[src/rtl/seg_scan_driver.sv]
// Time-multiplexed seven-segment scan driver with a frame-coherent double
// buffer, per-digit blink, PWM brightness and anti-ghosting guard blanking.
module seg_scan_driver #(
  parameter int DIGITS       = 6,
  parameter int SEG_W        = 7,
  parameter int SCAN_LOG2    = 10,
  parameter int BRIGHT_W     = 2,
  parameter int GUARD        = 2,
  parameter int BLINK_FRAMES = 64,
  parameter int SEG_ACT_LOW  = 0,
  parameter int DIG_ACT_LOW  = 1
) (
  input  logic                      clk,
  input  logic                      rst_n,
  input  logic                      load,
  input  logic [DIGITS*SEG_W-1:0]   seg_data,
  input  logic [DIGITS-1:0]         blink_mask,
  input  logic [BRIGHT_W-1:0]       bright,
  input  logic                      enable,
  output logic [SEG_W-1:0]          seg_out,
  output logic [DIGITS-1:0]         dig_en,
  output logic                      frame_start
);

  localparam int DIG_W = $clog2(DIGITS);
  localparam int FC_W  = (BLINK_FRAMES > 1) ? $clog2(BLINK_FRAMES) : 1;

  localparam logic [SCAN_LOG2-1:0] PRE_MAX  = {SCAN_LOG2{1'b1}};
  localparam logic [SCAN_LOG2-1:0] GUARD_V  = SCAN_LOG2'(GUARD);
  localparam logic [DIG_W-1:0]     DIG_LAST = DIG_W'(DIGITS - 1);
  localparam logic [FC_W-1:0]      FC_LAST  = FC_W'(BLINK_FRAMES - 1);
  localparam logic [BRIGHT_W-1:0]  BR_FULL  = {BRIGHT_W{1'b1}};
  localparam logic [DIGITS-1:0]    DIG_ONE  = {{(DIGITS-1){1'b0}}, 1'b1};
  localparam logic [SEG_W-1:0]     SEG_OFF  = (SEG_ACT_LOW != 0) ? {SEG_W{1'b1}}  : {SEG_W{1'b0}};
  localparam logic [DIGITS-1:0]    DIG_OFF  = (DIG_ACT_LOW != 0) ? {DIGITS{1'b1}} : {DIGITS{1'b0}};

  logic [SCAN_LOG2-1:0]    pre_cnt_r;
  logic [DIG_W-1:0]        dig_idx_r;
  logic [FC_W-1:0]         frame_cnt_r;
  logic                    blink_on_r;
  logic [DIGITS*SEG_W-1:0] stg_data_r;
  logic [DIGITS-1:0]       stg_mask_r;
  logic                    pending_r;
  logic [DIGITS*SEG_W-1:0] act_data_r;
  logic [DIGITS-1:0]       act_mask_r;

  logic                    slot_tick_s;
  logic                    frame_wrap_s;
  logic [BRIGHT_W-1:0]     hi_s;
  logic                    lit_s;
  logic [SEG_W-1:0]        cur_seg_s;
  logic [SEG_W-1:0]        seg_nxt_s;
  logic [DIGITS-1:0]       dig_nxt_s;

  // Slot/frame events and the un-mapped drive values for the current scan position.
  always_comb begin
    slot_tick_s  = 1'b0;
    frame_wrap_s = 1'b0;
    hi_s         = pre_cnt_r[SCAN_LOG2-1 -: BRIGHT_W];
    lit_s        = 1'b0;
    cur_seg_s    = act_data_r[dig_idx_r*SEG_W +: SEG_W];
    seg_nxt_s    = {SEG_W{1'b0}};
    dig_nxt_s    = {DIGITS{1'b0}};

    slot_tick_s  = (pre_cnt_r == PRE_MAX);
    frame_wrap_s = slot_tick_s && (dig_idx_r == DIG_LAST);

    // Guard blanking wins over brightness so the commons settle between digits.
    if (pre_cnt_r < GUARD_V) begin
      lit_s = 1'b0;
    end else if (bright == BR_FULL) begin
      lit_s = 1'b1;
    end else begin
      lit_s = (hi_s < bright);
    end

    if (enable && lit_s) begin
      dig_nxt_s = DIG_ONE << dig_idx_r;
      if (act_mask_r[dig_idx_r] && !blink_on_r) begin
        seg_nxt_s = {SEG_W{1'b0}};
      end else begin
        seg_nxt_s = cur_seg_s;
      end
    end else begin
      dig_nxt_s = {DIGITS{1'b0}};
      seg_nxt_s = {SEG_W{1'b0}};
    end
  end

  // Free-running scan counters and blink timer.
  always_ff @(posedge clk or negedge rst_n) begin
    if (!rst_n) begin
      pre_cnt_r   <= {SCAN_LOG2{1'b0}};
      dig_idx_r   <= {DIG_W{1'b0}};
      frame_cnt_r <= {FC_W{1'b0}};
      blink_on_r  <= 1'b1;
    end else begin
      pre_cnt_r <= pre_cnt_r + SCAN_LOG2'(1);
      if (slot_tick_s) begin
        if (dig_idx_r == DIG_LAST) begin
          dig_idx_r <= {DIG_W{1'b0}};
        end else begin
          dig_idx_r <= dig_idx_r + DIG_W'(1);
        end
      end
      if (frame_wrap_s) begin
        if (frame_cnt_r == FC_LAST) begin
          frame_cnt_r <= {FC_W{1'b0}};
          blink_on_r  <= ~blink_on_r;
        end else begin
          frame_cnt_r <= frame_cnt_r + FC_W'(1);
        end
      end
    end
  end

  // Double buffer: staged copy swaps into active only on the frame wrap edge.
  always_ff @(posedge clk or negedge rst_n) begin
    if (!rst_n) begin
      stg_data_r <= {(DIGITS*SEG_W){1'b0}};
      stg_mask_r <= {DIGITS{1'b0}};
      pending_r  <= 1'b0;
      act_data_r <= {(DIGITS*SEG_W){1'b0}};
      act_mask_r <= {DIGITS{1'b0}};
    end else begin
      if (frame_wrap_s && pending_r) begin
        act_data_r <= stg_data_r;
        act_mask_r <= stg_mask_r;
        pending_r  <= 1'b0;
      end
      // A load on the wrap edge lands in staged only and keeps pending set.
      if (load) begin
        stg_data_r <= seg_data;
        stg_mask_r <= blink_mask;
        pending_r  <= 1'b1;
      end
    end
  end

  // Registered, polarity-mapped pin drive.
  always_ff @(posedge clk or negedge rst_n) begin
    if (!rst_n) begin
      seg_out     <= SEG_OFF;
      dig_en      <= DIG_OFF;
      frame_start <= 1'b0;
    end else begin
      seg_out     <= seg_nxt_s ^ SEG_OFF;
      dig_en      <= dig_nxt_s ^ DIG_OFF;
      frame_start <= (dig_idx_r == {DIG_W{1'b0}}) && (pre_cnt_r == {SCAN_LOG2{1'b0}});
    end
  end

endmodule

[config.mk]
export PLATFORM = asap7
export DESIGN_NAME = seg_scan_driver
export DESIGN_NICKNAME = d
export VERILOG_FILES = /design/src/rtl/seg_scan_driver.sv
export SDC_FILE = /design/constraint.sdc
export NUM_CORES = 1
export LEC_CHECK = 0
export BUFFER_PORTS_ARGS = -buffer_cell BUFx4_ASAP7_75t_R
export CAP_MARGIN = 40
export CORE_UTILIZATION = 40
export CORNER = TC
export CTS_BUF_LIST = BUFx8_ASAP7_75t_R
export CTS_CLUSTER_SIZE = 40
export DETAILED_ROUTE_END_ITERATION = 12
export PLACE_DENSITY = 0.64
export SLEW_MARGIN = 20
export SYNTH_ARGS = -nofsm -noshare
export SYNTH_HDL_FRONTEND = slang
export SYNTH_SLANG_ARGS = --single-unit
[constraint.sdc]
# times in ps, capacitances in fF
create_clock -name clk -period 825 [get_ports clk]
set_input_delay 123.75 -clock clk [delete_from_list [all_inputs] [get_ports clk]]
set_output_delay 123.75 -clock clk [all_outputs]
set_load 1 [all_outputs]
**Word level (Yosys, flattened, before mapping)**

Cells that the tools add are included.

- Word-level logic and storage cells: 48
- Input port bits: 54
- Register bits after elaboration: 131
- Output and inout bits: 14

- Equal/unequal tests: 4
- Shifts and indexed selects: 2
- Muxes and demuxes: 11
- Reductions and logical operators: 10
- Bitwise logic cells: 2
- Multipliers: 1
- Order comparisons: 3
- Add/sub/neg operators: 3

Operators with widths:

| operator | count |
|---|---|
| indexed part select 42 x 7 -> 7 bit | 1 |
| two-way mux 7 bit | 2 |
| two-way mux 6 bit | 2 |
| adder 10 x 1 -> 10 bit (second input constant) | 1 |
| equality test 10 bit (second input constant) | 1 |
| zero test 10 bit | 1 |
| less-than comparator 10 x 2 -> 1 bit (second input constant) | 1 |
| adder 6 x 1 -> 6 bit (second input constant) | 1 |
| equality test 6 bit (second input constant) | 1 |
| multiplier 3 x 3 -> 6 bit (second input constant) | 1 |
| inverter 6 bit | 1 |
| left shift 1 x 3 -> 6 bit (first input constant) | 1 |
| logical AND 1 bit | 5 |
| two-way mux 1 bit | 5 |
| less-than comparator 3 x 4 -> 1 bit (second input constant) | 1 |
| adder 3 x 1 -> 3 bit (second input constant) | 1 |
| binary-select mux 1 bit (select 3 bit) | 1 |
| equality test 3 bit (second input constant) | 1 |
| zero test 3 bit | 1 |
| two-way mux 3 bit | 1 |
| equality test 2 bit (second input constant) | 1 |
| less-than comparator 2 bit | 1 |
| AND reduction 2 bit | 1 |
| nonzero test 2 bit | 1 |
| other kinds (2) | 2 |

**Logic depth before layout (Yosys ltp)**

Gate-level depths: netlist of run 1.

- Word-level depth: 6
- Mapped depth: 9
- Gate-level depth less buffers: 5

**Worst setup path after synthesis of run 1**

Ideal clock, no wire load.

- Kind: register -> register
- Start: register pre_cnt_r[0]
- End: register frame_cnt_r[5]
- Cell stages (with the launch flop): 6
- Setup slack: 456.2 ps
- Arrival: 350.0 ps
- Path through: DFFASRHQNx1 -> OR5x1 -> OR4x1 -> OR5x1 -> OR5x1 -> XOR2x2

- Word-level cells in the longest chain between the ends: 2

RTL lines:

| element | line | source |
|---|---|---|
| start, declared | 37 | `logic [SCAN_LOG2-1:0] pre_cnt_r;` |
| start signal, assigned | 93 | `pre_cnt_r <= {SCAN_LOG2{1'b0}};` |
| start signal, assigned | 98 | `pre_cnt_r <= pre_cnt_r + SCAN_LOG2'(1);` |
| equality test 10 bit | 65 | `slot_tick_s = (pre_cnt_r == PRE_MAX);` |
| logical AND 1 bit | 66 | `frame_wrap_s = slot_tick_s && (dig_idx_r == DIG_LAST);` |
| end signal, assigned | 95 | `frame_cnt_r <= {FC_W{1'b0}};` |
| end signal, assigned | 108 | `frame_cnt_r <= {FC_W{1'b0}};` |
| end signal, assigned | 111 | `frame_cnt_r <= frame_cnt_r + FC_W'(1);` |
| end, declared | 39 | `logic [FC_W-1:0] frame_cnt_r;` |

Every way passes these cells.
A chain may end at the register's enable or synchronous reset.

**Final worst setup path of run 1**

- Start: register dig_idx_r[1]
- End: register act_data_r[39]

- Word-level cells in the longest chain between the ends: 3

RTL lines:

| element | line | source |
|---|---|---|
| start, declared | 38 | `logic [DIG_W-1:0] dig_idx_r;` |
| start signal, assigned | 94 | `dig_idx_r <= {DIG_W{1'b0}};` |
| start signal, assigned | 101 | `dig_idx_r <= {DIG_W{1'b0}};` |
| start signal, assigned | 103 | `dig_idx_r <= dig_idx_r + DIG_W'(1);` |
| equality test 3 bit | 66 |  |
| logical AND 1 bit | 66 |  |
| logical AND 1 bit | 126 | `if (frame_wrap_s && pending_r) begin` |
| end signal, assigned | 123 | `act_data_r <= {(DIGITS*SEG_W){1'b0}};` |
| end signal, assigned | 127 | `act_data_r <= stg_data_r;` |
| end, declared | 44 | `logic [DIGITS*SEG_W-1:0] act_data_r;` |

Every way passes these cells.

==> results of run 1 <==
-- cells by family after synthesis --
logic type	Yosys count	share of synthesized area
compound gates	140	0.171
buf+inv	63	0.0456
other cells	1	0.000511
simple gates	170	0.177
flops	131	0.580
xor+xnor	14	0.0262
-- where the power goes --
part / internal [mW] / switching (mW) / total [mW]
clock: 0.0845 / 0.0663 / 0.151
combinational: 0.0128 / 0.0155 / 0.0283
sequential: 0.130 / 0.00651 / 0.136
total: 0.227 / 0.0883 / 0.316
-- final cells by class --
cell class | instances | share of cell area
clock buffer | 20 | 0.0338
timing repair buffer | 73 | 0.0734
tie | 131 | 0.0554
tap | 106 | 0.0299
sequential | 131 | 0.480
inverter | 30 | 0.0127
clock inverter | 10 | 0.00535
multi-input combinational | 324 | 0.310
-- metal layers --
| layer | vias up | track usage | wire length, um |
|---|---|---|---|
| M6 | 0 | 0 | 0 |
| M3 | 242 | 0.131 | 731 |
| M2 | 2893 | 0.164 | 608 |
| M5 | 0 | 0.0196 | 41 |
| M1 | 1961 | - | - |
| M4 | 36 | 0.0270 | 122 |
| M7 | - | 0 | 0 |
-- cell usage in the layout, fill, tap and decap left out, types with 12 or more instances in the layout --
| cell type | Yosys | routed |
|---|---|---|
| NOR2x1 | 53 | 53 |
| OA21x2 | 14 | 14 |
| OA211x2 | 12 | 12 |
| INVx1 | 30 | 35 |
| TIEHIx1 | 1 | 131 |
| AOI21x1 | 49 | 49 |
| XOR2x2 | 12 | 12 |
| NAND2x1 | 20 | 20 |
| AO21x1 | 58 | 58 |
| BUFx8 | 0 | 20 |
| DFFASRHQNx1 | 131 | 131 |
| OR3x1 | 13 | 13 |
| AND2x2 | 56 | 56 |
| BUFx4 | 0 | 67 |
-- worst max-delay path: stages (launching register included) --
cell         delay, ps
DFFASRHQNx1         54
BUFx3               49
INVx1               54
OR3x1               62
OR4x1               47
NOR2x1             103
BUFx3               81
AOI21x1             20
-- state kept, by name, summed over array words and instances, names as in the netlist --
name and count:
pre_cnt_r 10, frame_start 1, act_data_r 42, blink_on_r 1, seg_out 7, dig_en 6, dig_idx_r 3, pending_r 1
frame_cnt_r 6, stg_mask_r 6, stg_data_r 42, act_mask_r 6
-- per-stage QoR --
| stage | hold slack (ps) | util |
|---|---|---|
| after detailed placement | 59.2 | 0.477 |
| after global routing | 58.7 | 0.496 |
| after floorplan | 58.2 | - |
| after global placement | 59.9 | 0.475 |
| after CTS | 56.6 | 0.496 |
| final | 55.7 | 0.496 |
-- cell usage after synthesis, drive strengths merged --
cell type	number	area [sq um]
NAND2	20	1.75
OR5	4	0.467
AND2	56	4.90
OR3	13	1.14
OR4	5	0.510
INV	30	1.31
OAI21	3	0.350
DFFASRHQN	131	49.7
AND3	6	0.525
OA211	12	1.40
BUF	33	2.60
OR2	6	0.525
AND4	6	0.612
NOR2	53	4.64
AOI22	1	0.146
OAI22	1	0.146
XNOR2	2	0.321
TIEHI	1	0.0437
XOR2	12	1.92
AO21	58	5.07
AOI211	2	0.350
AND5	1	0.117
AOI21	49	5.72
OA21	14	1.43
-- path summary, 6_finish.rpt --
path                          startpoint        endpoint  slack [ps]  depth (start not counted)
min in group asynchronous          rst_n  frame_cnt_r[3]          83                          1
min                        stg_data_r[4]   act_data_r[4]          56                          1
max                         dig_idx_r[1]  act_data_r[39]         306                          7
max in group asynchronous          rst_n   act_data_r[2]         573                          3
max reg2reg                 dig_idx_r[1]  act_data_r[39]         306                          7
min reg2reg                stg_data_r[4]   act_data_r[4]          56                          1
==> metrics.txt, run 1 <==
Vias/cell around 6.2; Post-Syn Instances about 520; critical-path maximum fanout 36; DRT Pass-1 Iters 4; first-pass GRT wire length around 2500 um; gr ovfl total 0; Slew Limit Fails 0; Max Cap Viol 0; WL final 1500 um; Max Freq between 1500 and 2000 MHz; largest net degree at the start of global routing 63; Post-Place Cell Area approximately 99 sq um; post-detailed-route count of antenna-violating nets 0; core area 209 sq um; synthesized area around 86 sq um; register area share after synthesis 0.580; VDD IR max about 1.2 mV; kind of critical path reg2reg; Tot GR Track Use 0.0691; htree depth 4; RSZ-0062 raised after global routing no; Die Footprint around 280 sq um; power density cells approximately 3000 nW/um^2; CTS tree done; vias about 5.1k; Layout Nets about 760; DP HPWL around 1100 um; area occupied by multi-input gates between 30 and 40 sq um; Placed Cells slightly below 800; residual DRC count 0; synthesized area per cell around 0.17 sq um; Ys Warns 1; clk slew on worst S/H paths 15 ps; Final min period 519 ps; port buffer count 67; hold buffer count at CTS 0; Clock Latency Late Sink roughly 62 ps; fin area ~100 sq um; Min-Delay Path Class reg2reg; worst setup margin approximately 310 ps; CTS root buf BUFx8; Final GP Congestion about 0.55; Max-Slew Margin vs Limit 0.239; FP Rows 53; Leakage around 75 nW; Antenna Cells 0; Iteration-0 DRC Markers 133; worst slack, placed around 330 ps; PnR Total Power approximately 0.32 mW; Top-Level Pins just under 70; Fin Setup TNS 0 ps; run status completed; type of origin of the critical path flop; cts repair resizes 0; DR WL/cell 1.82 um; Final Instance Count excl. Fillers between 800 and 900; FF/Latch Area approximately 50 sq um; Vert. Die Dim ~17 um; Data required, critical path roughly 900 ps; Clock Skews between 4 and 5 ps; chip width about 17 um; post-CTS setup buffers 0; layout cell share with drive strength beyond 1 0.278; CTS Buf Count 17; Filler Cell Count around 1.0k; Max Root-Sink Buffers 2; crit end category flop; post-synth cell types 26; final hold violation count 0; Layout area overhead 20.8%; Sink Count 131; Worst Path Arrival approximately 570 ps; starting density of the core 0.410; Worst-Margin Slew roughly 240 ps; Final Cycle Share 0.629; vias in the first global route 5013; synthesis-stage register bit count roughly 130; final setup fails 0
No activity file was read; power rests on OpenSTA's default activity.
==> run 2: changes to the inputs <==
PLACE_DENSITY = 0.66   (was 0.64)
clock period = 425 ps   (was 825 ps; I/O delays follow)
==> metrics.txt, run 2 (synthesis gave the netlist of run 1 again) <==
run status completed; Antenna Cells 0 (unchanged); chip width 16.6 um (unchanged); Die Footprint 277 sq um (unchanged); VDD IR max 2.18 mV (+80%); first-pass GRT wire length 2540 um (+2.8%); RSZ-0062 raised after global routing no; post-detailed-route count of antenna-violating nets 0 (unchanged); CTS Buf Count 17 (unchanged); FP Rows 53 (unchanged); WL final 1540 um (+2.3%); Final GP Congestion 0.561 (+1.8%); Layout Nets 769 (+0.92%); Max Root-Sink Buffers 2 (unchanged); CTS root buf BUFx8; kind of critical path reg2reg; Max Cap Viol 0 (unchanged); Vias/cell 6.26 (+0.64%); layout cell share with drive strength beyond 1 0.294 (+0.0158); Tot GR Track Use 0.0708 (+0.00171); port buffer count 67 (unchanged); Worst-Margin Slew 215 ps (-29.0 ps); post-CTS setup buffers 0 (unchanged); residual DRC count 0 (unchanged); CTS tree done; DR WL M4 127 um (+4.1%); DP HPWL 1100 um (+2.0%); Worst Path Arrival 429 ps (-143 ps); vias 5221 (+1.7%); Data required, critical path 469 ps (-409 ps); Hold Worst Slack 22.3 ps (-33.4 ps); final hold violation count 0 (unchanged); Top-Level Pins 68 (unchanged); clk slew on worst S/H paths 16 ps (+2 ps); critical-path maximum fanout 6 (-83%); final setup fails 0 (unchanged); Iteration-0 DRC Markers 87 (-35%); Min-Delay Path Class in2async; vias in the first global route 5057 (+0.88%); Fin Setup TNS 0 ps (unchanged); DRT M2 WL 620 um (+2.0%); Layout area overhead 21.8%; DR WL/cell 1.84 um (+1.2%); core area 209 sq um (unchanged); commonest cells after routing, fill and taps aside DFFASRHQNx1 (131), TIEHIx1 (131), BUFx4 (67); Vert. Die Dim 16.6 um (unchanged); starting density of the core 0.410 (unchanged); Largest regs act_data_r x42, stg_data_r x42, pre_cnt_r x10; Final Cycle Share 0.906 (+0.277); power density cells 6020 nW/um^2 (+97%); Clock Skews 4.65 ps (+0.315 ps); hold buffer count at CTS 0 (unchanged); gr ovfl total 0 (unchanged); DRT Pass-1 Iters 3 (-1); cts repair resizes 0 (unchanged); largest net degree at the start of global routing 70 (+11%); Slew Limit Fails 0 (unchanged); htree depth 4 (unchanged); crit end category flop; Clock Latency Late Sink 64 ps (about the same); Leakage 76.3 nW (+2.2%); Max Freq 2600 MHz (+35%); routed wl M3 741 um (+1.4%); Max-Slew Margin vs Limit 0.329 (+0.0906); Final min period 385 ps (-134 ps); type of origin of the critical path flop; Filler Cell Count 1013 (-3.4%); Sink Count 131 (unchanged)
[run 2: cell count changes in the layout (fill, tap and decap cells not counted), moves of 2 or more]
cell and change:
INVx4 +6, BUFx3 +5, INVx1 -5, BUFx6f +3, BUFx8 -3, INVx6 +3, INVx5 +2
[run 2: worst paths after layout]
kind                                start             end  slack, ps  cells after the start
max                          pre_cnt_r[1]  frame_cnt_r[5]         40                      5
min                                 rst_n  stg_data_r[32]         22                      1
max reg2reg                  pre_cnt_r[1]  frame_cnt_r[5]         40                      5
min reg2reg                stg_data_r[18]  act_data_r[18]         58                      1
max in group asynchronous           rst_n  act_data_r[38]        252                      2
min in group clk             seg_data[20]  stg_data_r[20]         26                      2
[run 2: final cells by class]
class                           instances  area, sq um  area share
Clock buffer                           17         2.97      0.0285
Clock inverter                         15         1.34      0.0129
Inverter                               30         1.31      0.0126
Multi-Input combinational cell        324         32.0       0.307
Sequential cell                       131         49.7       0.476
Tap cell                              106         3.09      0.0296
Tie cell                              131         5.73      0.0549
Timing Repair Buffer                   80         8.15      0.0781
[run 2: critical path, cell delays in order (launching register included)]
cell and delay, ps:
DFFASRHQNx1 77, OR5x1 69, OR4x1 59, OR5x1 71
OR5x1 55, XOR2x2 35
[run 2: routing by layer]
metal  share of wire  GRT usage
M7                 0          0
M3              0.48      0.132
M6                 0          0
M2              0.40      0.165
M4             0.083     0.0298
M5             0.032     0.0234
[run 2: power by group]
group,total [mW],internal (mW),switching [mW],leakage (nW)
sequential,0.264,0.252,0.0126,20.6
combinational,0.0551,0.0248,0.0302,50.1
clock,0.309,0.153,0.156,5.64
total,0.628,0.429,0.199,76.3
[run 2: per-stage QoR]
stage / util / total power [mW] / cells / cell area (sq um) / setup WS (ps)
finish: 0.500 / 0.628 / 834 / 104 / 40.1
global route: 0.500 / 0.648 / 834 / 104 / 34.1
CTS: 0.500 / 0.632 / 834 / 104 / 40.9
detailed placement: 0.479 / 0.325 / 802 / 100 / 44.7
global placement: 0.479 / 0.324 / 802 / 100 / 50.9
floorplan: - / 0.300 / 649 / 91.3 / 56.2
